This design was run with a modified .lib file in place of the original IHP SG13G2 PDK's. Gate delays, capacitances and power were changed (see the excerpt below), so these are not the results of the original IHP SG13G2. The PDK's .lef, .gds and wire RC files are unchanged.

[src/rtl/uart_cmd_bridge_pkg.sv]
// Shared command codes, parser state encodings and the status byte layout
// for the UART command bridge.
package uart_cmd_bridge_pkg;

  localparam logic [7:0] CMD_START  = 8'h01;
  localparam logic [7:0] CMD_PING   = 8'h02;
  localparam logic [7:0] CMD_STATUS = 8'h03;
  localparam logic [7:0] ACK        = 8'h06;
  localparam logic [7:0] NAK        = 8'h15;

  localparam logic [2:0] ST_IDLE  = 3'd0;
  localparam logic [2:0] ST_CMD   = 3'd1;
  localparam logic [2:0] ST_ARG   = 3'd2;
  localparam logic [2:0] ST_EXEC  = 3'd3;
  localparam logic [2:0] ST_RESP0 = 3'd4;
  localparam logic [2:0] ST_RESP1 = 3'd5;

  typedef struct packed {
    logic [3:0] rsvd;
    logic       tx_full;
    logic       rx_full;
    logic       frame_err;
    logic       rx_overflow;
  } status_t;

  function automatic logic [7:0] pack_status(input logic tx_full, input logic rx_full,
                                             input logic frame_err, input logic rx_overflow);
    status_t s;
    s.rsvd        = 4'b0;
    s.tx_full     = tx_full;
    s.rx_full     = rx_full;
    s.frame_err   = frame_err;
    s.rx_overflow = rx_overflow;
    return s;
  endfunction

endpackage

[src/rtl/uart_cmd_bridge_sync_fifo.sv]
// First-word-fall-through synchronous FIFO; head word is visible on pop_data
// whenever the FIFO is not empty. DEPTH must be a power of 2.
module uart_cmd_bridge_sync_fifo #(
  parameter int unsigned WIDTH = 8,
  parameter int unsigned DEPTH = 16
) (
  input  logic                     clk,
  input  logic                     rst,
  input  logic                     push,
  input  logic [WIDTH-1:0]         push_data,
  input  logic                     pop,
  output logic [WIDTH-1:0]         pop_data,
  output logic                     full,
  output logic                     empty,
  output logic [$clog2(DEPTH):0]   level
);

  localparam int unsigned AW = $clog2(DEPTH);
  localparam int unsigned LW = AW + 1;

  logic [WIDTH-1:0] mem_q [DEPTH];
  logic [AW-1:0]    wr_ptr_q, wr_ptr_d;
  logic [AW-1:0]    rd_ptr_q, rd_ptr_d;
  logic [LW-1:0]    count_q, count_d;
  logic             wr_en;
  logic             rd_en;

  assign full     = (count_q == LW'(DEPTH));
  assign empty    = (count_q == '0);
  assign level    = count_q;
  assign pop_data = mem_q[rd_ptr_q];

  always_comb begin
    wr_en    = push && !full;
    rd_en    = pop && !empty;
    wr_ptr_d = wr_ptr_q;
    rd_ptr_d = rd_ptr_q;
    count_d  = count_q;
    if (wr_en) wr_ptr_d = wr_ptr_q + AW'(1);
    if (rd_en) rd_ptr_d = rd_ptr_q + AW'(1);
    if (wr_en && !rd_en) begin
      count_d = count_q + LW'(1);
    end else if (rd_en && !wr_en) begin
      count_d = count_q - LW'(1);
    end
  end

  always_ff @(posedge clk or posedge rst) begin
    if (rst) begin
      wr_ptr_q <= '0;
      rd_ptr_q <= '0;
      count_q  <= '0;
    end else begin
      wr_ptr_q <= wr_ptr_d;
      rd_ptr_q <= rd_ptr_d;
      count_q  <= count_d;
    end
  end

  // Storage carries no reset; only occupied entries are ever read.
  always_ff @(posedge clk) begin
    if (wr_en) mem_q[wr_ptr_q] <= push_data;
  end

endmodule

[src/rtl/uart_cmd_bridge.sv]
// Buffers rxuart bytes, parses SYNC/CMD/ARG frames, drives the frame-write
// pulse and queues 2-byte responses that drain into txuart under tx_busy.
module uart_cmd_bridge
  import uart_cmd_bridge_pkg::*;
#(
  parameter int unsigned DATA_W         = 8,
  parameter int unsigned RX_DEPTH       = 16,
  parameter int unsigned TX_DEPTH       = 16,
  parameter logic [7:0]  SYNC_BYTE      = 8'hA5,
  parameter int unsigned PULSE_CYCLES   = 4,
  parameter int unsigned TIMEOUT_CYCLES = 1000000
) (
  input  logic                        clk,
  input  logic                        rst,
  input  logic                        rx_valid,
  input  logic [DATA_W-1:0]           rx_data,
  input  logic                        tx_busy,
  output logic                        tx_valid,
  output logic [DATA_W-1:0]           tx_data,
  output logic                        start_write_frame,
  output logic [7:0]                  frame_arg,
  input  logic                        status_clear,
  output logic                        rx_overflow,
  output logic                        frame_err,
  output logic [$clog2(RX_DEPTH):0]   rx_level,
  output logic [$clog2(TX_DEPTH):0]   tx_level
);

  localparam int unsigned TX_LW = $clog2(TX_DEPTH) + 1;
  localparam int unsigned PC_W  = $clog2(PULSE_CYCLES + 1);
  localparam int unsigned TO_W  = $clog2(TIMEOUT_CYCLES + 1);

  logic [2:0]        state_q, state_d;
  logic [DATA_W-1:0] cmd_q, cmd_d;
  logic [DATA_W-1:0] arg_q, arg_d;
  logic [DATA_W-1:0] resp0_q, resp0_d;
  logic [DATA_W-1:0] resp1_q, resp1_d;
  logic [TO_W-1:0]   to_cnt_q, to_cnt_d;
  logic [PC_W-1:0]   pulse_q, pulse_d;
  logic [7:0]        frame_arg_q, frame_arg_d;
  logic              swf_q, swf_d;
  logic              rx_overflow_q, rx_overflow_d;
  logic              frame_err_q, frame_err_d;
  logic              tx_valid_q, tx_valid_d;
  logic [DATA_W-1:0] tx_data_q, tx_data_d;
  logic              holdoff_q, holdoff_d;

  logic              rx_full, rx_empty, rx_push_c, rx_pop_c;
  logic [DATA_W-1:0] rx_head;
  logic              tx_full, tx_empty, tx_push_c, tx_pop_c;
  logic [DATA_W-1:0] tx_push_data_c, tx_head;
  logic              frame_err_set_c;

  assign rx_push_c = rx_valid && !rx_full;

  uart_cmd_bridge_sync_fifo #(.WIDTH(DATA_W), .DEPTH(RX_DEPTH)) u_rx_fifo (
    .clk       (clk),
    .rst       (rst),
    .push      (rx_push_c),
    .push_data (rx_data),
    .pop       (rx_pop_c),
    .pop_data  (rx_head),
    .full      (rx_full),
    .empty     (rx_empty),
    .level     (rx_level)
  );

  uart_cmd_bridge_sync_fifo #(.WIDTH(DATA_W), .DEPTH(TX_DEPTH)) u_tx_fifo (
    .clk       (clk),
    .rst       (rst),
    .push      (tx_push_c),
    .push_data (tx_push_data_c),
    .pop       (tx_pop_c),
    .pop_data  (tx_head),
    .full      (tx_full),
    .empty     (tx_empty),
    .level     (tx_level)
  );

  // Frame parser, command decode and response generation.
  always_comb begin
    state_d         = state_q;
    cmd_d           = cmd_q;
    arg_d           = arg_q;
    resp0_d         = resp0_q;
    resp1_d         = resp1_q;
    to_cnt_d        = '0;
    pulse_d         = (pulse_q != '0) ? pulse_q - PC_W'(1) : pulse_q;
    frame_arg_d     = frame_arg_q;
    frame_err_set_c = 1'b0;
    rx_pop_c        = 1'b0;
    tx_push_c       = 1'b0;
    tx_push_data_c  = resp0_q;
    case (state_q)
      ST_IDLE: begin
        if (!rx_empty) begin
          rx_pop_c = 1'b1;
          if (rx_head == DATA_W'(SYNC_BYTE)) state_d = ST_CMD;
        end
      end
      ST_CMD, ST_ARG: begin
        if (!rx_empty) begin
          rx_pop_c = 1'b1;
          if (state_q == ST_CMD) begin
            cmd_d   = rx_head;
            state_d = ST_ARG;
          end else begin
            arg_d   = rx_head;
            state_d = ST_EXEC;
          end
        end else if (to_cnt_q == TO_W'(TIMEOUT_CYCLES - 1)) begin
          state_d         = ST_IDLE;
          frame_err_set_c = 1'b1;
        end else begin
          to_cnt_d = to_cnt_q + TO_W'(1);
        end
      end
      ST_EXEC: begin
        // Both response bytes must fit before committing to the command.
        if (tx_level <= TX_LW'(TX_DEPTH - 2)) begin
          state_d = ST_RESP0;
          resp0_d = DATA_W'(ACK);
          case (cmd_q)
            DATA_W'(CMD_START): begin
              frame_arg_d = 8'(arg_q);
              pulse_d     = PC_W'(PULSE_CYCLES);
              resp1_d     = DATA_W'(CMD_START);
            end
            DATA_W'(CMD_PING): resp1_d = arg_q;
            DATA_W'(CMD_STATUS):
              resp1_d = DATA_W'(pack_status(tx_full, rx_full, frame_err_q, rx_overflow_q));
            default: begin
              frame_err_set_c = 1'b1;
              resp0_d         = DATA_W'(NAK);
              resp1_d         = cmd_q;
            end
          endcase
        end
      end
      ST_RESP0: begin
        tx_push_c      = 1'b1;
        tx_push_data_c = resp0_q;
        state_d        = ST_RESP1;
      end
      ST_RESP1: begin
        tx_push_c      = 1'b1;
        tx_push_data_c = resp1_q;
        state_d        = ST_IDLE;
      end
      default: state_d = ST_IDLE;
    endcase
  end

  // Sticky flags (set beats clear), pulse output and txuart drain handshake.
  always_comb begin
    rx_overflow_d = rx_overflow_q;
    frame_err_d   = frame_err_q;
    if (status_clear) begin
      rx_overflow_d = 1'b0;
      frame_err_d   = 1'b0;
    end
    if (rx_valid && rx_full) rx_overflow_d = 1'b1;
    if (frame_err_set_c)     frame_err_d   = 1'b1;
    swf_d      = (pulse_d != '0);
    tx_pop_c   = !tx_empty && !tx_busy && !tx_valid_q && !holdoff_q;
    tx_valid_d = tx_pop_c;
    tx_data_d  = tx_pop_c ? tx_head : tx_data_q;
    holdoff_d  = tx_valid_q;
  end

  always_ff @(posedge clk or posedge rst) begin
    if (rst) begin
      state_q       <= ST_IDLE;
      cmd_q         <= '0;
      arg_q         <= '0;
      resp0_q       <= '0;
      resp1_q       <= '0;
      to_cnt_q      <= '0;
      pulse_q       <= '0;
      frame_arg_q   <= '0;
      swf_q         <= 1'b0;
      rx_overflow_q <= 1'b0;
      frame_err_q   <= 1'b0;
      tx_valid_q    <= 1'b0;
      tx_data_q     <= '0;
      holdoff_q     <= 1'b0;
    end else begin
      state_q       <= state_d;
      cmd_q         <= cmd_d;
      arg_q         <= arg_d;
      resp0_q       <= resp0_d;
      resp1_q       <= resp1_d;
      to_cnt_q      <= to_cnt_d;
      pulse_q       <= pulse_d;
      frame_arg_q   <= frame_arg_d;
      swf_q         <= swf_d;
      rx_overflow_q <= rx_overflow_d;
      frame_err_q   <= frame_err_d;
      tx_valid_q    <= tx_valid_d;
      tx_data_q     <= tx_data_d;
      holdoff_q     <= holdoff_d;
    end
  end

  assign tx_valid          = tx_valid_q;
  assign tx_data           = tx_data_q;
  assign start_write_frame = swf_q;
  assign frame_arg         = frame_arg_q;
  assign rx_overflow       = rx_overflow_q;
  assign frame_err         = frame_err_q;

endmodule

[config.mk]
export PLATFORM = ihp-sg13g2
export DESIGN_NAME = uart_cmd_bridge
export DESIGN_NICKNAME = d
export VERILOG_FILES = /design/src/rtl/uart_cmd_bridge_pkg.sv /design/src/rtl/uart_cmd_bridge_sync_fifo.sv /design/src/rtl/uart_cmd_bridge.sv
export SDC_FILE = /design/constraint.sdc
export NUM_CORES = 1
export LEC_CHECK = 0
export BUFFER_PORTS_ARGS = -buffer_cell sg13g2_buf_2
export CAP_MARGIN = 20
export CORE_MARGIN = 30
export CORE_UTILIZATION = 60
export CTS_BUF_LIST = sg13g2_buf_2
export CTS_CLUSTER_SIZE = 8
export DETAILED_ROUTE_END_ITERATION = 8
export LIB_FILES = /design/modified/sg13g2_stdcell_typ_1p20V_25C.lib
export PLACE_DENSITY = 0.9
export RECOVER_POWER = 100
export SYNTH_ARGS = -nofsm -noshare
export SYNTH_HDL_FRONTEND = slang
export SYNTH_SLANG_ARGS = --single-unit
[constraint.sdc]
create_clock -name clk -period 2.3 [get_ports clk]
set_input_delay 0.115 -clock clk [delete_from_list [all_inputs] [get_ports clk]]
set_output_delay 0.115 -clock clk [all_outputs]
set_load 0.02 [all_outputs]
[ihp-sg13g2_excerpts/config.mk]
# From ihp-sg13g2/config.mk (excerpt)
# The design's config.mk overrides what is set with ?=.
export DONT_USE_CELLS += \
sg13g2_lgcp_1 \
sg13g2_sighold \
sg13g2_slgcp_1 \
sg13g2_dfrbp_2
export IO_PLACER_V ?= Metal2
export IO_PLACER_H ?= Metal3
export MIN_ROUTING_LAYER    ?= Metal2
export MAX_ROUTING_LAYER    ?= Metal5
[ihp-sg13g2_excerpts/tech.lef]
# From ihp-sg13g2/lef/sg13g2_tech.lef (excerpt)
LAYER Metal1
  TYPE ROUTING ;
  DIRECTION HORIZONTAL ;
  PITCH 0.42 ;
  WIDTH 0.16 ;
END Metal1
LAYER Metal2
  TYPE ROUTING ;
  DIRECTION VERTICAL ;
  PITCH 0.48 ;
  WIDTH 0.20 ;
END Metal2
LAYER Metal3
  TYPE ROUTING ;
  DIRECTION HORIZONTAL ;
  PITCH 0.42 ;
  WIDTH 0.20 ;
END Metal3
LAYER Metal4
  TYPE ROUTING ;
  DIRECTION VERTICAL ;
  PITCH 0.48 ;
  WIDTH 0.20 ;
END Metal4
LAYER Metal5
  TYPE ROUTING ;
  DIRECTION HORIZONTAL ;
  PITCH 0.42 ;
  WIDTH 0.20 ;
END Metal5
# From ihp-sg13g2/lef/sg13g2_stdcell.lef (excerpt)
SITE CoreSite
  CLASS CORE ;
  SIZE 0.48 BY 3.78 ;
END CoreSite
[ihp-sg13g2_excerpts/setRC.tcl]
# From ihp-sg13g2/setRC.tcl (excerpt)
# Resistance in kohm and capacitance in pF, per um of wire. Final timing uses extracted values instead.
set_layer_rc -layer Metal2 -resistance 2.53519E-03 -capacitance 1.69121E-04
set_layer_rc -layer Metal3 -resistance 1.54329E-03 -capacitance 1.82832E-04
set_layer_rc -layer Metal4 -resistance 6.31424E-04 -capacitance 1.66454E-04
set_layer_rc -layer Metal5 -resistance 6.84051E-04 -capacitance 8.57431E-05
set_wire_rc -signal -resistance 2.07259E-03 -capacitance 1.73072E-04
set_wire_rc -clock -resistance 2.48603E-03 -capacitance 1.44812E-04
[ihp-sg13g2_excerpts/modified/cells.lib]
/* modified .lib (not the original values) */
/* An excerpt, not the whole library; the values are the modified ones that the flow read. Cells:
   for some kinds of gate, the type with the most total area after synthesis of run 1. It also
   covers part of the worst setup path after layout of run 1. Delay tables are given for some arcs
   of that path, cut to the rows and columns near its slews and loads. Where several tables fit an
   arc's edges, the slowest sets its delay; tables that set no delay on this path are left out. The
   other tables are samples, cut to their first index points. Other cells, attributes and tables are
   omitted. */
/* /design/modified/sg13g2_stdcell_typ_1p20V_25C.lib (modified) */
library (sg13g2_stdcell_typ_1p20V_25C) {
  delay_model : table_lookup;
  capacitive_load_unit (1,pf);
  leakage_power_unit : "1pW";
  time_unit : "1ns";
  voltage_unit : "1V";
  nom_voltage : 1.2;
  power_lut_template (POWER_7x7ds1) {
    variable_1 : input_transition_time;
    variable_2 : total_output_net_capacitance;
  }
  lu_table_template (TIMING_DELAY_7x7ds1) {
    variable_1 : input_net_transition;
    variable_2 : total_output_net_capacitance;
  }
  power_lut_template (passive_POWER_7x1ds1) {
    variable_1 : input_transition_time;
  }
  cell (sg13g2_a21oi_1) {
    area : 9.072;
    cell_leakage_power : 135.083;
    pin (Y) {
      direction : "output";
      function : "!((A1*A2)+B1)";
      timing () {
        related_pin : "B1";
        timing_sense : negative_unate;
        timing_type : combinational;
        when : "(A1 * !A2)";
        cell_rise (TIMING_DELAY_7x7ds1) {
          index_1 ("0.0966, 0.174");
          index_2 ("0.0234, 0.039");
          values ( \
            "0.123609, 0.176288", \
            "0.143099, 0.196328" \
          );
        }
      }
    }
    pin (A1) {
      direction : "input";
      capacitance : 0.00226044;
      rise_capacitance : 0.00223944;
      fall_capacitance : 0.00228144;
    }
    pin (A2) {
      direction : "input";
      capacitance : 0.00228712;
      rise_capacitance : 0.00232187;
      fall_capacitance : 0.00225237;
    }
    pin (B1) {
      direction : "input";
      capacitance : 0.00215872;
      rise_capacitance : 0.0022116;
      fall_capacitance : 0.00210584;
    }
  }
  cell (sg13g2_and2_1) {
    area : 9.072;
    cell_leakage_power : 188.526;
    pin (X) {
      direction : "output";
      function : "(A*B)";
      timing () {
        related_pin : "A";
        timing_sense : positive_unate;
        timing_type : combinational;
        cell_rise (TIMING_DELAY_7x7ds1) {
          index_1 ("0.0186, 0.0966");
          index_2 ("0.001, 0.0234");
          values ( \
            "0.0636456, 0.129679", \
            "0.0945477, 0.161515" \
          );
        }
      }
    }
    pin (A) {
      direction : "input";
      capacitance : 0.00254256;
      rise_capacitance : 0.00254437;
      fall_capacitance : 0.00254074;
    }
    pin (B) {
      direction : "input";
      capacitance : 0.00253612;
      rise_capacitance : 0.0025895;
      fall_capacitance : 0.00248274;
    }
  }
  cell (sg13g2_buf_1) {
    area : 7.2576;
    cell_leakage_power : 167.682;
    pin (X) {
      direction : "output";
      function : "A";
      timing () {
        related_pin : "A";
        timing_sense : positive_unate;
        timing_type : combinational;
        cell_rise (TIMING_DELAY_7x7ds1) {
          index_1 ("0.3294, 0.6408");
          index_2 ("0.039, 0.0648");
          values ( \
            "0.263419, 0.340043", \
            "0.312565, 0.389092" \
          );
        }
      }
    }
    pin (A) {
      direction : "input";
      capacitance : 0.00169754;
      rise_capacitance : 0.00171955;
      fall_capacitance : 0.00167554;
    }
  }
  cell (sg13g2_dfrbpq_1) {
    area : 48.9888;
    cell_leakage_power : 1031.24;
    pin (Q) {
      direction : "output";
      function : "IQ";
      timing () {
        related_pin : "CLK";
        timing_sense : non_unate;
        timing_type : rising_edge;
        cell_fall (TIMING_DELAY_7x7ds1) {
          index_1 ("0.0186, 0.0966");
          index_2 ("0.001, 0.0234, 0.039, 0.0648");
          values ( \
            "0.155828, 0.211209, 0.246168, 0.303868", \
            "0.193813, 0.249322, 0.284419, 0.342088" \
          );
        }
      }
    }
    pin (CLK) {
      direction : "input";
      capacitance : 0.00218805;
      rise_capacitance : 0.00234579;
      fall_capacitance : 0.00200402;
      internal_power () {
        rise_power (passive_POWER_7x1ds1) {
          index_1 ("0.0186, 0.0966, 0.174");
          values ( \
            "0.0134771, 0.0130058, 0.013038" \
          );
        }
      }
    }
    pin (D) {
      direction : "input";
      capacitance : 0.0011215;
      rise_capacitance : 0.00111353;
      fall_capacitance : 0.00112948;
    }
    pin (RESET_B) {
      direction : "input";
      capacitance : 0.00401846;
      rise_capacitance : 0.00402631;
      fall_capacitance : 0.00401192;
    }
    ff (IQ,IQN) {
      clear : "RESET_B'";
      clocked_on : "CLK";
      next_state : "D";
    }
  }
  cell (sg13g2_inv_1) {
    area : 5.4432;
    cell_leakage_power : 103.955;
    pin (Y) {
      direction : "output";
      function : "!(A)";
      timing () {
        related_pin : "A";
        timing_sense : negative_unate;
        timing_type : combinational;
        cell_rise (TIMING_DELAY_7x7ds1) {
          index_1 ("0.0186, 0.0966, 0.174");
          index_2 ("0.001, 0.0234");
          values ( \
            "0.0160405, 0.0662196", \
            "0.0310701, 0.0993556", \
            "0.0385783, 0.125603" \
          );
        }
      }
    }
    pin (A) {
      direction : "input";
      capacitance : 0.00197854;
      rise_capacitance : 0.00201425;
      fall_capacitance : 0.00194284;
    }
  }
  cell (sg13g2_mux2_1) {
    area : 18.144;
    cell_leakage_power : 497.605;
    pin (X) {
      direction : "output";
      function : "(!S*A0)+(S*A1)";
      timing () {
        related_pin : "S";
        timing_sense : negative_unate;
        timing_type : combinational;
        when : "(A0 * !A1)";
        cell_fall (TIMING_DELAY_7x7ds1) {
          index_1 ("0.174, 0.3294");
          index_2 ("0.001, 0.0234, 0.039");
          values ( \
            "0.121758, 0.163266, 0.186197", \
            "0.140983, 0.182551, 0.205418" \
          );
        }
      }
      internal_power () {
        related_pin : "S";
        rise_power (POWER_7x7ds1) {
          index_1 ("0.0186, 0.0966, 0.174");
          index_2 ("0.001, 0.0234");
          values ( \
            "0.011346, 0.0118217", \
            "0.0112318, 0.0116834", \
            "0.0111928, 0.0115559" \
          );
        }
      }
    }
    pin (A0) {
      direction : "input";
      capacitance : 0.00225225;
      rise_capacitance : 0.00228664;
      fall_capacitance : 0.00221784;
    }
    pin (A1) {
      direction : "input";
      capacitance : 0.00233653;
      rise_capacitance : 0.00237079;
      fall_capacitance : 0.00230228;
    }
    pin (S) {
      direction : "input";
      capacitance : 0.00409075;
      rise_capacitance : 0.00412824;
      fall_capacitance : 0.00405326;
    }
  }
  cell (sg13g2_nand2_1) {
    area : 7.2576;
    cell_leakage_power : 133.243;
    pin (Y) {
      direction : "output";
      function : "!(A*B)";
    }
    pin (A) {
      direction : "input";
      capacitance : 0.00268391;
      rise_capacitance : 0.00272271;
      fall_capacitance : 0.00264512;
    }
    pin (B) {
      direction : "input";
      capacitance : 0.00276965;
      rise_capacitance : 0.00287931;
      fall_capacitance : 0.00265999;
    }
  }
  cell (sg13g2_nand2b_1) {
    area : 9.072;
    pin (Y) {
      direction : "output";
      function : "!(!A_N*B)";
      timing () {
        related_pin : "A_N";
        timing_sense : positive_unate;
        timing_type : combinational;
        cell_fall (TIMING_DELAY_7x7ds1) {
          index_1 ("0.0186, 0.0966");
          index_2 ("0.001, 0.0234, 0.039");
          values ( \
            "0.0676623, 0.171381, 0.240586", \
            "0.102447, 0.206806, 0.276178" \
          );
        }
      }
    }
    pin (A_N) {
      direction : "input";
      capacitance : 0.00208523;
      rise_capacitance : 0.00211305;
      fall_capacitance : 0.0020574;
    }
    pin (B) {
      direction : "input";
      capacitance : 0.00281359;
      rise_capacitance : 0.00292365;
      fall_capacitance : 0.00270355;
    }
  }
  cell (sg13g2_nand3_1) {
    area : 9.072;
    pin (Y) {
      direction : "output";
      function : "!(A*B*C)";
      timing () {
        related_pin : "C";
        timing_sense : negative_unate;
        timing_type : combinational;
        cell_fall (TIMING_DELAY_7x7ds1) {
          index_1 ("0.174, 0.3294");
          index_2 ("0.001, 0.0234, 0.039, 0.0648");
          values ( \
            "0.10788, 0.270198, 0.372429, 0.539052", \
            "0.133109, 0.319063, 0.427184, 0.597413" \
          );
        }
      }
    }
    pin (A) {
      direction : "input";
      capacitance : 0.00267819;
      rise_capacitance : 0.00271164;
      fall_capacitance : 0.00264473;
    }
    pin (B) {
      direction : "input";
      capacitance : 0.00279883;
      rise_capacitance : 0.00289687;
      fall_capacitance : 0.00270079;
    }
    pin (C) {
      direction : "input";
      capacitance : 0.00277063;
      rise_capacitance : 0.00288323;
      fall_capacitance : 0.00265802;
    }
  }
  cell (sg13g2_nor2_1) {
    area : 7.2576;
    cell_leakage_power : 131.019;
    pin (Y) {
      direction : "output";
      function : "!(A+B)";
    }
    pin (A) {
      direction : "input";
      capacitance : 0.0022197;
      rise_capacitance : 0.00219889;
      fall_capacitance : 0.0022405;
    }
    pin (B) {
      direction : "input";
      capacitance : 0.00213091;
      rise_capacitance : 0.00218472;
      fall_capacitance : 0.0020771;
    }
  }
  cell (sg13g2_nor3_1) {
    area : 9.072;
    pin (Y) {
      direction : "output";
      function : "!(A+B+C)";
      timing () {
        related_pin : "C";
        timing_sense : negative_unate;
        timing_type : combinational;
        cell_rise (TIMING_DELAY_7x7ds1) {
          index_1 ("0.174, 0.3294, 0.6408");
          index_2 ("0.0234, 0.039");
          values ( \
            "0.309334, 0.443434", \
            "0.367952, 0.506375", \
            "0.463778, 0.621122" \
          );
        }
      }
    }
    pin (A) {
      direction : "input";
      capacitance : 0.00219802;
      rise_capacitance : 0.00216819;
      fall_capacitance : 0.00222783;
    }
    pin (B) {
      direction : "input";
      capacitance : 0.00220625;
      rise_capacitance : 0.00219923;
      fall_capacitance : 0.00221327;
    }
    pin (C) {
      direction : "input";
      capacitance : 0.00211609;
      rise_capacitance : 0.00217261;
      fall_capacitance : 0.00205958;
    }
  }
  cell (sg13g2_o21ai_1) {
    area : 9.072;
    cell_leakage_power : 176.03;
    pin (Y) {
      direction : "output";
      function : "!((A1+A2)*B1)";
      timing () {
        related_pin : "A1";
        timing_sense : negative_unate;
        timing_type : combinational;
        cell_rise (TIMING_DELAY_7x7ds1) {
          index_1 ("0.0186, 0.0966, 0.174");
          index_2 ("0.001, 0.0234, 0.039");
          values ( \
            "0.0421101, 0.140885, 0.20852", \
            "0.0600694, 0.1613, 0.229113", \
            "0.0717469, 0.178772, 0.246833" \
          );
        }
      }
    }
    pin (A1) {
      direction : "input";
      capacitance : 0.00296696;
      rise_capacitance : 0.00304848;
      fall_capacitance : 0.00288545;
    }
    pin (A2) {
      direction : "input";
      capacitance : 0.00293973;
      rise_capacitance : 0.00310424;
      fall_capacitance : 0.00277522;
    }
    pin (B1) {
      direction : "input";
      capacitance : 0.00282447;
      rise_capacitance : 0.00290367;
      fall_capacitance : 0.00274528;
    }
  }
  cell (sg13g2_or4_1) {
    area : 14.5152;
    cell_leakage_power : 280.486;
    pin (X) {
      direction : "output";
      function : "(A+B+C+D)";
      timing () {
        related_pin : "A";
        timing_sense : positive_unate;
        timing_type : combinational;
        cell_rise (TIMING_DELAY_7x7ds1) {
          index_1 ("0.0186, 0.0966, 0.174");
          index_2 ("0.001, 0.0234, 0.039");
          values ( \
            "0.0709275, 0.144051, 0.190445", \
            "0.116162, 0.189124, 0.235534", \
            "0.147419, 0.221678, 0.267919" \
          );
        }
      }
    }
    pin (A) {
      direction : "input";
      capacitance : 0.00207028;
      rise_capacitance : 0.00208082;
      fall_capacitance : 0.00205974;
    }
    pin (B) {
      direction : "input";
      capacitance : 0.00199772;
      rise_capacitance : 0.0020258;
      fall_capacitance : 0.00196965;
    }
    pin (C) {
      direction : "input";
      capacitance : 0.00197151;
      rise_capacitance : 0.0020123;
      fall_capacitance : 0.00193074;
    }
    pin (D) {
      direction : "input";
      capacitance : 0.00190583;
      rise_capacitance : 0.00198926;
      fall_capacitance : 0.00182241;
    }
  }
  cell (sg13g2_tiehi) {
    area : 7.2576;
    cell_leakage_power : 96.9704;
    pin (L_HI) {
      direction : "output";
      function : "1";
    }
  }
  cell (sg13g2_xnor2_1) {
    area : 14.5152;
    cell_leakage_power : 268.778;
    pin (Y) {
      direction : "output";
      function : "!(A^B)";
      timing () {
        related_pin : "A";
        timing_sense : non_unate;
        timing_type : combinational;
        cell_rise (TIMING_DELAY_7x7ds1) {
          index_1 ("0.0186, 0.0966");
          index_2 ("0.001, 0.0234");
          values ( \
            "0.0331816, 0.113713", \
            "0.0499821, 0.133336" \
          );
        }
      }
      internal_power () {
        related_pin : "B";
        rise_power (POWER_7x7ds1) {
          index_1 ("0.0186, 0.0966");
          index_2 ("0.001, 0.0234");
          values ( \
            "0.00827285, 0.00823846", \
            "0.00792217, 0.00808612" \
          );
        }
      }
    }
    pin (A) {
      direction : "input";
      capacitance : 0.00477852;
      rise_capacitance : 0.00480673;
      fall_capacitance : 0.00475031;
    }
    pin (B) {
      direction : "input";
      capacitance : 0.00432506;
      rise_capacitance : 0.00434317;
      fall_capacitance : 0.00430696;
    }
  }
}
Results with the modified .lib:
* Word-level counts from Yosys, hierarchy flattened
Memory sizes are Yosys's and may differ from the RTL's. A register that Yosys moved wholly into a read port is not among the register bits.
Cells that the tools add are included.
** Operators by class
- $add $sub $neg :: 10
- $mul :: 0
- Divide/modulo/power cells :: 0
- Magnitude comparators :: 1
- Eq/ne operators :: 16
- Shift operators :: 0
- Mux-type cells :: 36
- Bitwise gates (word level) :: 2
- Reduce and logical (&&, ||, !) cells :: 42
** Operators by type and width (number)
- 20-bit two-way mux :: 3
- 3-bit two-way mux :: 9
- 5-bit two-way mux :: 5
- 8-bit one-hot mux with 3 select lines :: 1
- 20-bit by 1-bit adder with 20-bit output, second input constant :: 1
- 20-bit equality test, second input constant :: 1
- 4-bit by 1-bit adder with 4-bit output, second input constant :: 4
- 8-bit by 2-bit equality test with 1-bit output, second input constant :: 2
- 1-bit two-way mux :: 15
- 1-bit logical AND :: 13
- 3-bit one-hot mux with 4 select lines :: 1
- 1-bit logical NOT :: 11
- 5-bit by 1-bit adder with 5-bit output, second input constant :: 2
- 5-bit equality test, second input constant :: 2
- 5-bit logical NOT :: 2
- 5-bit by 1-bit subtractor with 5-bit output, second input constant :: 2
- 3-bit AND reduction :: 3
- 8-bit by 1-bit equality test with 1-bit output, second input constant :: 1
- 8-bit equality test, second input constant :: 1
- 8-bit two-way mux :: 1
- 2-bit nonzero test :: 4
- 3-bit by 2-bit equality test with 1-bit output, second input constant :: 2
- 3-bit equality test, second input constant :: 2
- 2-bit inequality test, second input constant :: 3
- other kinds (12) :: 16
** Storage, ports and cells
- Flip-flop bits (word level) :: 97
- Bits in latches :: 0
- Bits in writable memories :: 256
- ROM bits :: 0
- Input bits :: 13
- Memories kept :: 2
** Memories
- u_rx_fifo.mem_q :: words 16, bits a word 8, rd ports 1, clocked after Yosys merged registers in 0, write ports 1, RTL line uart_cmd_bridge_sync_fifo.sv:21 : logic [WIDTH-1:0] mem_q [DEPTH];
- u_tx_fifo.mem_q :: words 16, bits a word 8, rd ports 1, clocked after Yosys merged registers in 1, write ports 1, RTL line uart_cmd_bridge_sync_fifo.sv:21

* Logic depth before layout (Yosys ltp)
Gate-level depths: netlist of run 1.
- Depth after elaboration :: 9
- Gate-level depth with buffers :: 11

* Modules after synthesis
A second synthesis of run 1 with hierarchy kept.
** Unflattened totals
- Cells, all modules :: 1271
- Area total of the unflattened synthesis :: 31250.8 sq um
** Modules (own cells, without submodules)
- uart_cmd_bridge_sync_fifo at u_rx_fifo :: instances 1, cells an instance 462, area an instance 12541.1 sq um, seq. area each 6907.4 sq um
- uart_cmd_bridge_sync_fifo at u_tx_fifo :: instances 1, cells an instance 493, area an instance 12499.1 sq um, seq. area each 6907.4 sq um
- uart_cmd_bridge :: instances 1, cells an instance 316, area an instance 6210.6 sq um, seq. area each 3625.2 sq um

* Worst setup path after synthesis of run 1
Ideal clock, no wire load.
- Path kind :: reg-to-reg
- Start point :: register u_tx_fifo.count_q[2] (netlist: u_tx_fifo.level[2])
- End point :: register frame_arg_q[0] (netlist: frame_arg[0])
- Data arrival time :: 1.110 ns
- Required time :: 2.181 ns
- Setup slack :: 1.071 ns
- Stages on the path, launching flop included :: 10
- Buffers on the path :: 3
- Path through :: dfrbpq_1 > buf_8 > nand4_1 > nor2b_2 > nor2b_2 > nor2b_2 > and4_1 > buf_8 > buf_16 > mux2_1
** On the way
- Cells in the longest elaborated chain, start to end :: 2
** Ends and longest elaborated chain
- from (decl) :: RTL line uart_cmd_bridge_sync_fifo.sv:24 : logic [LW-1:0] count_q, count_d;
- from (signal assigned) :: RTL line uart_cmd_bridge_sync_fifo.sv:56 : count_q <= count_d;
- 5-bit by 4-bit <= comparator with 1-bit output :: RTL line uart_cmd_bridge.sv:120 : if (tx_level <= TX_LW'(TX_DEPTH - 2)) begin
- 3-bit AND reduction (no source line)
- to (signal assigned) :: RTL line uart_cmd_bridge.sv:195 : frame_arg_q <= frame_arg_d;
- to (decl) :: RTL line uart_cmd_bridge.sv:40 : logic [7:0] frame_arg_q, frame_arg_d;
No other way between the ends.
A chain may end at the register's enable or synchronous reset.

* Final worst setup path of run 1
- Start point :: register state_q[1]
- End point :: memory u_tx_fifo.mem_q[15][5]
** On the way
- Cells in the longest elaborated chain, start to end :: 6
** Ends and longest elaborated chain
- from (decl) :: RTL line uart_cmd_bridge.sv:33 : logic [2:0] state_q, state_d;
- from (signal assigned) :: RTL line uart_cmd_bridge.sv:188 : state_q <= state_d;
- 3-bit equality test :: RTL line uart_cmd_bridge.sv:94 : case (state_q)
- 2-bit OR reduction (no source line)
- 1-bit two-way mux :: RTL line uart_cmd_bridge.sv:94
- 1-bit logical AND :: RTL line uart_cmd_bridge_sync_fifo.sv:34 : wr_en = push && !full;
- 1-bit two-way mux :: RTL line uart_cmd_bridge_sync_fifo.sv:62 : if (wr_en) mem_q[wr_ptr_q] <= push_data;
- 1-bit two-way mux (implied by the code) :: RTL line uart_cmd_bridge_sync_fifo.sv:62
- to (decl) :: RTL line uart_cmd_bridge_sync_fifo.sv:21
Parallel ways exist; a longest one is shown, timed or not.

* Cells and area after synthesis of run 1, for the excerpt's cell types
** Cells by type
- dfrbpq_1 :: number 356, area of all instances 17440.0 sq um
- mux2_1 :: number 261, area of all instances 4735.6 sq um
- xnor2_1 :: number 35, area of all instances 508.0 sq um
- buf_1 :: number 57, area of all instances 413.7 sq um
- nand2_1 :: number 56, area of all instances 406.4 sq um
- a21oi_1 :: number 41, area of all instances 372.0 sq um
- o21ai_1 :: number 40, area of all instances 362.9 sq um
- nor2_1 :: number 49, area of all instances 355.6 sq um
- nand3_1 :: number 18, area of all instances 163.3 sq um
- inv_1 :: number 26, area of all instances 141.5 sq um
- and2_1 :: number 13, area of all instances 117.9 sq um
- nor3_1 :: number 12, area of all instances 108.9 sq um
- nand2b_1 :: number 11, area of all instances 99.8 sq um
- or4_1 :: number 3, area of all instances 43.5 sq um
- tiehi :: number 1, area of all instances 7.3 sq um
- other types (24) :: number 236, area of all instances 5062.1 sq um
- all cells :: number 1215, area of all instances 30338.5 sq um

* Slew, load and delay along the final worst setup path of run 1
With extracted wires. A load is pins plus wire; the timer also models wire resistance, so a delay can differ from the table's value at that load.
** Start of the path
- Path kind :: reg-to-reg
- Clock arrival at the launching flip-flop :: 0.4843 ns
** Arc by arc
- dfrbpq_1 :: timing arc CLK -> Q, transitions rise -> fall, input wire delay 0.0000 ns, input slew 0.0510 ns, fanout 7, load capacitance 0.0262 pF, arc delay 0.2333 ns
- nand2b_1 :: timing arc A_N -> Y, transitions fall -> fall, input wire delay 0.0001 ns, input slew 0.0869 ns, fanout 3, load capacitance 0.0161 pF, arc delay 0.1682 ns
- a21oi_1 :: timing arc B1 -> Y, transitions fall -> rise, input wire delay 0.0002 ns, input slew 0.1140 ns, fanout 8, load capacitance 0.0347 pF, arc delay 0.1659 ns
- nand3_1 :: timing arc C -> Y, transitions rise -> fall, input wire delay 0.0005 ns, input slew 0.1776 ns, fanout 6, load capacitance 0.0259 pF, arc delay 0.2876 ns
- nor3_1 :: timing arc C -> Y, transitions fall -> rise, input wire delay 0.0003 ns, input slew 0.2530 ns, fanout 5, load capacitance 0.0244 pF, arc delay 0.3474 ns
- buf_1 :: timing arc A -> X, transitions rise -> rise, input wire delay 0.0004 ns, input slew 0.3383 ns, fanout 8, load capacitance 0.0502 pF, arc delay 0.2969 ns
- mux2_1 :: timing arc S -> X, transitions rise -> fall, input wire delay 0.0019 ns, input slew 0.2245 ns, fanout 1, load capacitance 0.0037 pF, arc delay 0.1330 ns
** At the end point
- Data arrival time :: 2.1202 ns
- Required time :: 2.6731 ns
- Setup slack :: 0.5529 ns

Results with the modified .lib:
==> qor.txt, run 1 <==
GR Metal3 Demand/Resource: 0.123
number of global-route vias before repair: 10788
drt first-iter violations: 490
number of buffers on the longest clock path: 3
Ports: 43
sequential fraction of the synthesis area: 0.575
GRT Metal4 Usage: 0.000899
Tapcell Cnt: 0
total number of H-tree levels: 4
height of the die: 285 µm
unrepaired setup endpoints after global routing: no
maximum clock frequency: 0.572 GHz
global placement routability congestion: 0.510
post-detailed-route wirelength per cell: 29.6 µm
final WL: 48.5 mm
violations in the final reports: fanout limit
power per standard cell area: 681 mW/mm²
count of state elements after synthesis: 356
post-synth cell types: 39
Register Area: 0.0174 mm²
setup_tns: 0 ps
total number of placement rows: 59
Period Utilization, post-route: 0.760
Worst Path Max Fanout: 8
drt pass-1 iters: 5
die width: 285 µm
most used flip-flop cell after synthesis: dfrbpq_1
DR vias/cell: 6.19
global-route congestion overflow total: 0
clock latency reported for the late side of the worst-skew pair: 510 ps
quantity of I/O buffers inserted on ports: 42
Clk pin slew, worst setup/hold paths: 50 ps
critical path type: reg2reg
Metal2 demand-to-capacity share in global routing: 0.193
number of buffers created by CTS: 108
initial antenna violation count: 1
number of pins with negative max-slew slack in the final report: 0
busiest grt layer: Metal2
drc violations: 0
worst slack, placed: 706 ps
antenna-violating nets left: 0
gate count after technology mapping: 1215
library cell used as clock root buffer: buf_2
arrival time worst endpoint: 2120 ps
status: finished, violations left
post-CTS sizing: 0
GRT Util Overall: 0.0777
Post-Place Cell Area: 0.0317 mm²
Final Hold Fails: 0
number of antenna diodes: 0
TritonCTS clock tree: done
HPWL reported at the end of detailed placement: 35.2 mm
clock net sink count: 356
setup violation total in the final timing report: 0
pin count of the biggest net entering global routing: 17
count of vias placed by the detailed router: 10150
reg-to-reg setup timing slack: 550 ps
NumNets Final: 1606
Post-Layout Inst Area: 0.0331 mm²
total of warnings raised by yosys: 1
synth-to-layout area growth: 8.95%
Leakage Power: 2180 nW
clk_skew: 41.2 ps
post-layout min period: 1750 ps
first-pass GRT wire length: 75.2 mm
layout cell share with drive strength beyond 1: 0.0848
mean area per synthesized cell: 25.0 µm²
# Max-Cap Violations: 0
starting density of the core: 0.607
Slew @ Worst Pin: 1030 ps
worst min-delay path class: in2reg
Max IR drop VDD: 10600 µV
startpoint kind of the worst setup timing path: flop
DIE AREA: 0.0811 mm²
worst setup margin: 553 ps
crit end category: flop
Req. time, crit path: 2670 ps
Setup Buffers After CTS: 0
Syn Std Cell Area: 0.0303 mm²
filler instances: 2175
max-fanout violation count: 1
headroom to the max-slew limit: 0.589
area occupied by multi-input gates: 0.0112 mm²
placeable core region: 0.0500 mm²
synthesized netlist by cell type (8+ instances only):
master,instances,share of area
nor4_1,9,0.0032
inv_1,26,0.0047
and2_1,13,0.0039
nand2_1,56,0.013
buf_2,35,0.010
buf_4,22,0.011
dfrbpq_1,356,0.57
mux4_1,78,0.098
mux2_1,261,0.16
nand3_1,18,0.0054
nand2b_1,11,0.0033
o21ai_1,40,0.012
xor2_1,8,0.0038
a21oi_1,41,0.012
nor2_2,11,0.0039
nor2_1,49,0.012
xnor2_1,35,0.017
buf_1,57,0.014
nor3_1,12,0.0036
buf_8,17,0.013
cell usage in the layout (no fill, tap or decap):
master / Yosys / layout
dfrbpq_1: 356 / 356
mux2_1: 261 / 261
tiehi: 1 / 256
buf_2: 35 / 126
buf_1: 57 / 120
mux4_1: 78 / 78
inv_1: 26 / 63
nand2_1: 56 / 60
nor2_1: 49 / 55
a21oi_1: 41 / 41
o21ai_1: 40 / 40
xnor2_1: 35 / 35
nand3_1: 18 / 18
nor3_1: 12 / 15
and2_1: 13 / 14
nor2b_1: 7 / 13
dlygate4sd3_1: 0 / 12
nand2b_1: 11 / 11
nor4_1: 9 / 10
xor2_1: 8 / 8
a21o_1: 7 / 7
nand4_1: 7 / 7
inv_2: 0 / 6
and4_1: 5 / 5
nor2_2: 11 / 5
or4_1: 3 / 3
or2_1: 3 / 3
a221oi_1: 2 / 2
nand3b_1: 2 / 2
a22oi_1: 2 / 2
or3_1: 2 / 2
and3_1: 1 / 1
nor3_2: 4 / 1
and3_2: 1 / 1
area by class of cell:
| class | instances | area share |
|---|---|---|
| Sequential cell | 356 | 0.528 |
| Clock inverter | 43 | 0.00741 |
| Tie cell | 256 | 0.0562 |
| Inverter | 26 | 0.00428 |
| Timing Repair Buffer | 145 | 0.0358 |
| Multi-Input combinational cell | 700 | 0.338 |
| Clock buffer | 113 | 0.0310 |
registers in the layout, indices dropped and copies added (netlist names):
| name | count |
|---|---|
| rx_overflow | 1 |
| resp0_q | 3 |
| resp1_q | 8 |
| tx_data | 8 |
| start_write_frame | 1 |
| frame_err | 1 |
| u_tx_fifo.mem_q | 128 |
| u_tx_fifo.level | 5 |
| cmd_q | 8 |
| tx_valid | 1 |
| u_rx_fifo.mem_q | 128 |
| arg_q | 8 |
| pulse_q | 3 |
| frame_arg | 8 |
| u_tx_fifo.rd_ptr_q | 4 |
| u_tx_fifo.wr_ptr_q | 4 |
| u_rx_fifo.level | 5 |
| u_rx_fifo.wr_ptr_q | 4 |
| u_rx_fifo.rd_ptr_q | 4 |
| holdoff_q | 1 |
| to_cnt_q | 20 |
| state_q | 3 |
worst paths after layout:
check,cells past startpoint,startpoint,endpoint
max in group asynchronous,6,rst,u_rx_fifo.wr_ptr_q[2]
max,6,state_q[1],u_tx_fifo.mem_q[15][5]
min in group asynchronous,3,rst,tx_valid
max reg2reg,6,state_q[1],u_tx_fifo.mem_q[15][5]
min,3,status_clear,frame_err
min reg2reg,0,tx_valid,holdoff_q
per-layer routing:
metal | vias to the layer above | part of all wire | wire length, µm
Metal2 | 4765 | 0.54 | 26100
Metal5 | - | 0.00033 | 16
Metal1 | 5177 | - | -
Metal3 | 206 | 0.43 | 21100
Metal4 | 2 | 0.026 | 1240
kinds of logic after synthesis:
logic type | count (synthesis) | synth area share
other cells | 1 | 0.000239
mux | 339 | 0.254
simple gates | 226 | 0.0675
flops | 356 | 0.575
compound gates | 92 | 0.0288
xor+xnor | 43 | 0.0206
buf+inv | 158 | 0.0540
stage by stage:
step / hold WS [ps] / utilization / std cells / power (mW)
floorplan: 173 / - / 1470 / 18.9
global placement: 206 / 0.635 / 1471 / 19.7
detailed placement: 220 / 0.635 / 1471 / 20.0
CTS: 131 / 0.664 / 1639 / 22.6
global route: 69.2 / 0.661 / 1639 / 23.2
finish: 153 / 0.661 / 1639 / 22.5
critical path: stages (launching register included):
cell and delay (ps):
dfrbpq_1 230, nand2b_1 170, a21oi_1 170, nand3_1 290
nor3_1 350, buf_1 300, mux2_1 130
repair_timing:
action,in CTS,in global routing
hold buffers,12,0
setup endpoints to repair,0,0
hold endpoints to repair,100,0
report_power, final:
group	switching [mW]	internal (mW)	total [mW]
clock	1.32	1.39	2.71
sequential	0.766	13.4	14.1
combinational	1.91	3.75	5.66
(Power assumes the default switching activity.)
==> inputs of run 2 (changes only) <==
==> constraint.sdc (replaced) <==
create_clock -name clk -period 1.8 [get_ports clk]
set_input_delay 0.09 -clock clk [delete_from_list [all_inputs] [get_ports clk]]
set_output_delay 0.09 -clock clk [all_outputs]
set_load 0.02 [all_outputs]
Results with the modified .lib:
==> run 2 against run 1 <==
Compared with the run above:
- the run still ends with fanout limit unresolved
- worst setup slack worse by 420 ps
- worst hold slack worse by 57 ps
- clock skew up 16 ps
- largest power group unchanged
- die area unchanged
- sequential cell count unchanged
- critical path depth up 1
==> qor.txt, run 2 (same netlist as run 1, synthesis figures left out) <==
clock latency reported for the late side of the worst-skew pair: 530 ps (was 510 ps)
initial antenna violation count: 1 (unchanged)
DIE AREA: 0.0811 mm² (unchanged)
headroom to the max-slew limit: 0.572 (was 0.589)
Worst Path Max Fanout: 7 (was 8)
drt pass-1 iters: 5 (unchanged)
total stage count of the critical path: 7 (was 6)
# Max-Cap Violations: 0 (unchanged)
kind of cell adding the most delay to the critical path: simple AND/OR/NAND/NOR gates (unchanged)
post-layout min period: 1670 ps (was 1750 ps)
total number of placement rows: 59 (unchanged)
cell type of the slowest stage on the worst timing path: nand2b_1 (was nor3_1)
depth of the worst register-to-register path: 7 (was 6)
clk_skew: 57.4 ps (was 41.2 ps)
Ports: 43 (unchanged)
Clk pin slew, worst setup/hold paths: 50 ps (about the same)
Tapcell Cnt: 0 (unchanged)
synth-to-layout area growth: 9.54% (was 8.95%)
number of antenna diodes: 0 (unchanged)
worst min-delay path class: in2reg (unchanged)
unrepaired setup endpoints after global routing: no (unchanged)
final WL: 49.5 mm (was 48.5 mm)
critical path type: reg2reg (unchanged)
highest-count cells in the layout ignoring fill and taps: dfrbpq_1, mux2_1, tiehi (unchanged)
post-CTS sizing: 0 (unchanged)
most common library cell in the layout ignoring fill and taps: dfrbpq_1 (unchanged)
setup_tns: 0 ps (unchanged)
status: finished, violations left (unchanged)
Final Hold Fails: 0 (unchanged)
number of pins with negative max-slew slack in the final report: 0 (unchanged)
Leakage Power: 2160 nW (was 2180 nW)
Setup Buffers After CTS: 0 (unchanged)
Slew @ Worst Pin: 1070 ps (was 1030 ps)
NumNets Final: 1623 (was 1606)
height of the die: 285 µm (unchanged)
clock net sink count: 356 (unchanged)
HPWL reported at the end of detailed placement: 35.7 mm (was 35.2 mm)
top flop regs: u_rx_fifo.mem_q (128), u_tx_fifo.mem_q (128), to_cnt_q (20) (unchanged)
DR vias/cell: 6.17 (was 6.19)
number of global-route vias before repair: 10830 (was 10788)
setup violation total in the final timing report: 0 (unchanged)
number of buffers created by CTS: 109 (was 108)
startpoint kind of the worst setup timing path: flop (unchanged)
Max IR drop VDD: 13100 µV (was 10600 µV)
drt first-iter violations: 669 (was 490)
first-pass GRT wire length: 77.1 mm (was 75.2 mm)
antenna-violating nets left: 0 (unchanged)
global placement routability congestion: 0.509 (was 0.510)
TritonCTS clock tree: done (unchanged)
count of vias placed by the detailed router: 10252 (was 10150)
Crit path buffers/inverters: 2 (was 1)
total number of H-tree levels: 4 (unchanged)
violations in the final reports: fanout limit (unchanged)
delay of the slowest cell on the worst path: 360 ps (was 350 ps)
placeable core region: 0.0500 mm² (unchanged)
global-route congestion overflow total: 0 (unchanged)
GRT Util Overall: 0.0800 (was 0.0777)
crit end category: flop (unchanged)
most frequent cell on the critical path: buf_1
number of cells on the worst hold path: 3 (unchanged)
number of buffers on the longest clock path: 3 (unchanged)
Total Power: 28.9 mW (was 22.5 mW)
power per standard cell area: 868 mW/mm² (was 681 mW/mm²)
quantity of I/O buffers inserted on ports: 42 (unchanged)
Req. time, crit path: 2170 ps (was 2670 ps)
drc violations: 0 (unchanged)
ordered cell list for the critical path: nor4_2, buf_1, a21oi_1, nand3_1, nand2b_1, buf_1, mux2_1 (was nand2b_1, a21oi_1, nand3_1, nor3_1, buf_1, mux2_1)
library cell used as clock root buffer: buf_2 (unchanged)
post-detailed-route wirelength per cell: 29.8 µm (was 29.6 µm)
max-fanout violation count: 1 (unchanged)
Period Utilization, post-route: 0.927 (was 0.760)
die width: 285 µm (unchanged)
layout cell share with drive strength beyond 1: 0.0884 (was 0.0848)
arrival time worst endpoint: 2040 ps (was 2120 ps)
maximum clock frequency: 0.599 GHz (was 0.572 GHz)
pin count of the biggest net entering global routing: 17 (unchanged)
starting density of the core: 0.607 (unchanged)
run 2: cell type report:
class / instances / area, µm²
clock inverters: 50 / 290
multi-input cells: 700 / 11200
fillers: 2168 / 16800
clock buffers: 113 / 1030
flip-flops and latches: 356 / 17400
tie cells: 256 / 1860
repair buffers: 161 / 1310
inverters: 26 / 142
run 2: where the power goes:
| part | switching (mW) | internal [mW] |
|---|---|---|
| combinational | 2.41 | 4.81 |
| sequential | 1.02 | 17.1 |
| clock | 1.76 | 1.79 |
| total | 5.19 | 23.7 |
run 2: metal layers:
metal	GRT usage	vias to the layer above	part of all wire	wire (µm)
Metal1	-	5218	-	-
Metal2	0.202	4819	0.54	26800
Metal3	0.125	209	0.43	21400
Metal4	0.000793	6	0.027	1310
Metal5	0	-	0.0012	60
run 2: path summary, 6_finish.rpt:
path	startpoint	end	slack (ps)
min in group asynchronous	rst	u_tx_fifo.level[3]	270
worst max-delay path	u_rx_fifo.level[0]	u_rx_fifo.mem_q[7][0]	130
worst min register to register	tx_valid	holdoff_q	230
max in group asynchronous	rst	u_rx_fifo.level[4]	760
worst max register to register	u_rx_fifo.level[0]	u_rx_fifo.mem_q[7][0]	130
worst min-delay path	status_clear	frame_err	100
run 2: what timing repair did:
item                       4_1_cts  5_1_grt
setup endpoints to repair        0        0
hold endpoints to repair       111        0
hold buffers                    12        0
run 2: worst register-to-register path: stages (launching register included):
cell and delay [ps]:
dfrbpq_1 260, nor4_2 80, buf_1 140, a21oi_1 110
nand3_1 260, nand2b_1 360, buf_1 230, mux2_1 100
run 2: metrics by stage:
step,hold slack [ps],instances,instance area [µm²],util,setup WS [ps]
2_1_floorplan,148,1470,32200,-,419
3_5_place_dp,220,1487,31900,0.638,180
5_1_grt,21.1,1662,33200,0.665,1.56
3_3_place_gp,217,1487,31900,0.638,235
4_1_cts,88.3,1662,33400,0.668,148
6_report,96.1,1662,33200,0.665,131
==> inputs of run 3 (changes only) <==
--- a/config.mk
+++ b/config.mk
@@ -8,12 +8,12 @@
 export BUFFER_PORTS_ARGS = -buffer_cell sg13g2_buf_2
 export CAP_MARGIN = 20
 export CORE_MARGIN = 30
-export CORE_UTILIZATION = 60
+export CORE_UTILIZATION = 38
 export CTS_BUF_LIST = sg13g2_buf_2
 export CTS_CLUSTER_SIZE = 8
 export DETAILED_ROUTE_END_ITERATION = 8
 export LIB_FILES = /design/modified/sg13g2_stdcell_typ_1p20V_25C.lib
-export PLACE_DENSITY = 0.9
+export PLACE_DENSITY = 0.66
 export RECOVER_POWER = 100
 export SYNTH_ARGS = -nofsm -noshare
 export SYNTH_HDL_FRONTEND = slang
==> constraint.sdc (replaced) <==
create_clock -name clk -period 1.4 [get_ports clk]
set_input_delay 0.07 -clock clk [delete_from_list [all_inputs] [get_ports clk]]
set_output_delay 0.07 -clock clk [all_outputs]
set_load 0.02 [all_outputs]
Results with the modified .lib:
==> run 3 against run 2 <==
Compared with the run above:
- the flow still finishes with violations (fanout limit)
- via count fell by 2.3%
- combinational power rose by 32%
- sequential power rose by 28%
- worst hold slack improved by 4.0 ps
- critical path depth did not move
- register-to-register slack barely moved
==> qor.txt, run 3 (same netlist as run 1, synthesis figures left out) <==
post-layout min period: 1280 ps (was 1670 ps)
final WL: 51.6 mm (was 49.5 mm)
HPWL reported at the end of detailed placement: 38.2 mm (was 35.7 mm)
initial antenna violation count: 1 (unchanged)
number of antenna diodes: 0 (unchanged)
unrepaired setup endpoints after global routing: no (unchanged)
relative contribution of combinational cells to total power: 0.256 (was 0.250)
placeable core region: 0.0789 mm² (was 0.0500 mm²)
number of pins with negative max-slew slack in the final report: 0 (unchanged)
post-detailed-route wirelength per cell: 30.1 µm (was 29.8 µm)
headroom to the max-slew limit: 0.860 (was 0.572)
Setup crit start: u_rx_fifo.rd_ptr_q[1] (was u_rx_fifo.level[0])
Leakage Power: 5070 nW (was 2160 nW)
Final Hold Fails: 0 (unchanged)
total number of placement rows: 74 (was 59)
number of buffers created by CTS: 113 (was 109)
pin count of the biggest net entering global routing: 17 (unchanged)
Max IR drop VDD: 10400 µV (was 13100 µV)
Sw Share: 0.178 (was 0.180)
library cell used as clock root buffer: buf_2 (unchanged)
Post-Layout Inst Area: 0.0338 mm² (was 0.0332 mm²)
Worst Path Max Fanout: 8 (was 7)
setup_tns: 0 ps (unchanged)
critical path type: reg2reg (unchanged)
power per standard cell area: 1100 mW/mm² (was 868 mW/mm²)
proportion of power drawn by flip-flops and latches: 0.622 (was 0.627)
global-route congestion overflow total: 0 (unchanged)
Slew @ Worst Pin: 351 ps (was 1070 ps)
violations in the final reports: fanout limit (unchanged)
number of global-route vias before repair: 10952 (was 10830)
layout cell share with drive strength beyond 1: 0.112 (was 0.0884)
clk_skew: 45.0 ps (was 57.4 ps)
global placement routability congestion: 0.472 (was 0.509)
Period Utilization, post-route: 0.914 (was 0.927)
depth of the worst register-to-register path: 7 (unchanged)
NumNets Final: 1679 (was 1623)
worst min-delay path class: in2reg (unchanged)
height of the die: 343 µm (was 285 µm)
startpoint kind of the worst setup timing path: flop (unchanged)
relative contribution of the clock network to total power: 0.121 (was 0.123)
GRT Util Overall: 0.0574 (was 0.0800)
DR vias/cell: 5.84 (was 6.17)
highest-count cells in the layout ignoring fill and taps: dfrbpq_1, mux2_1, tiehi (unchanged)
starting density of the core: 0.384 (was 0.607)
drc violations: 0 (unchanged)
most common library cell in the layout ignoring fill and taps: dfrbpq_1 (unchanged)
Post-Place Cell Area: 0.0323 mm² (was 0.0319 mm²)
reg-to-reg setup timing slack: 120 ps (was 130 ps)
reg-to-reg critical path endpoint: arg_q[3] (was u_rx_fifo.mem_q[7][0])
clock latency reported for the late side of the worst-skew pair: 540 ps (was 530 ps)
synth-to-layout area growth: 11.3% (was 9.54%)
crit end category: flop (unchanged)
Pint: 30.6 mW (was 23.7 mW)
filler instances: 4589 (was 2168)
drt pass-1 iters: 5 (unchanged)
worst setup margin: 120 ps (was 131 ps)
Hold Startpoint: status_clear (unchanged)
terminating pin of the worst hold path: frame_err (unchanged)
TritonCTS clock tree: done (unchanged)
total number of H-tree levels: 4 (unchanged)
count of vias placed by the detailed router: 10013 (was 10252)
Ports: 43 (unchanged)
top flop regs: u_rx_fifo.mem_q (128), u_tx_fifo.mem_q (128), to_cnt_q (20) (unchanged)
arrival time worst endpoint: 1700 ps (was 2040 ps)
worst slack, placed: 56.8 ps (was 180 ps)
worst r2r src: u_rx_fifo.rd_ptr_q[1] (was u_rx_fifo.level[0])
maximum clock frequency: 0.781 GHz (was 0.599 GHz)
max-fanout violation count: 1 (unchanged)
antenna-violating nets left: 0 (unchanged)
die width: 343 µm (was 285 µm)
NetSw: 6.62 mW (was 5.19 mW)
number of cells on the worst hold path: 3 (unchanged)
Req. time, crit path: 1820 ps (was 2170 ps)
quantity of I/O buffers inserted on ports: 42 (unchanged)
# Max-Cap Violations: 0 (unchanged)
status: finished, violations left (unchanged)
Clk pin slew, worst setup/hold paths: 60 ps (was 50 ps)
first-pass GRT wire length: 78.8 mm (was 77.1 mm)
number of buffers on the longest clock path: 3 (unchanged)
Tapcell Cnt: 0 (unchanged)
setup violation total in the final timing report: 0 (unchanged)
drt first-iter violations: 442 (was 669)
DIE AREA: 0.117 mm² (was 0.0811 mm²)
clock net sink count: 356 (unchanged)
[run 3: repair_timing]
action / 4_1_cts / 5_1_grt
endpoints found under the setup margin: 0 / 25
setup buffers: 0 / 2
endpoints found under the hold margin: 137 / 1
hold buffers: 13 / 1
gates resized for setup: 0 / 12
[run 3: worst max path at each step]
stage | to | slack (ps) | cells past startpoint
2_1_floorplan | arg_q[0] | 40 | 1
3_3_place_gp | frame_arg[7] | 100 | 7
3_5_place_dp | frame_arg[1] | 60 | 7
4_1_cts | frame_arg[4] | 50 | 7
5_1_grt | u_rx_fifo.mem_q[4][4] | 1 | 6
6_report | arg_q[3] | 120 | 7
[run 3: routing by layer]
layer / routed length, µm / track usage / vias to the layer above
Metal5: 28 / 0 / -
Metal4: 584 / 0.000361 / 2
Metal3: 22800 / 0.0943 / 75
Metal2: 28100 / 0.139 / 4615
Metal1: - / - / 5321
[run 3: metrics by stage]
step	hold WS, ps	power, mW	util	std cells
2_1_floorplan	128	31.1	-	1470
3_3_place_gp	224	32.9	0.409	1535
3_5_place_dp	228	33.1	0.409	1535
4_1_cts	44.5	37.4	0.428	1711
5_1_grt	11.5	38.7	0.428	1714
6_report	100	37.2	0.428	1714
[run 3: layout make-up]
type,instances,area (µm²),share of cell area
clock buffer,113,1030,0.0304
multi-input combinational,700,11200,0.333
tie,256,1860,0.0550
timing repair buffer,213,1780,0.0526
clock inverter,50,287,0.00849
sequential,356,17400,0.517
inverter,26,142,0.00419
[run 3: power by group through the flow]
stage / Clock (mW) / Sequential (mW) / Combinational (mW)
2_1_floorplan: 0 / 22.9 / 8.23
3_3_place_gp: 0 / 23.4 / 9.50
3_5_place_dp: 0 / 23.5 / 9.59
4_1_cts: 4.56 / 23.2 / 9.67
5_1_grt: 5.04 / 23.4 / 10.2
6_report: 4.52 / 23.2 / 9.54
[run 3: critical path: stages (launching register included)]
cell and delay (ps):
dfrbpq_1 240, buf_1 280, nand2b_1 150, and4_1 150
nor3_1 50, o21ai_1 80, nand2_1 110, mux2_1 80
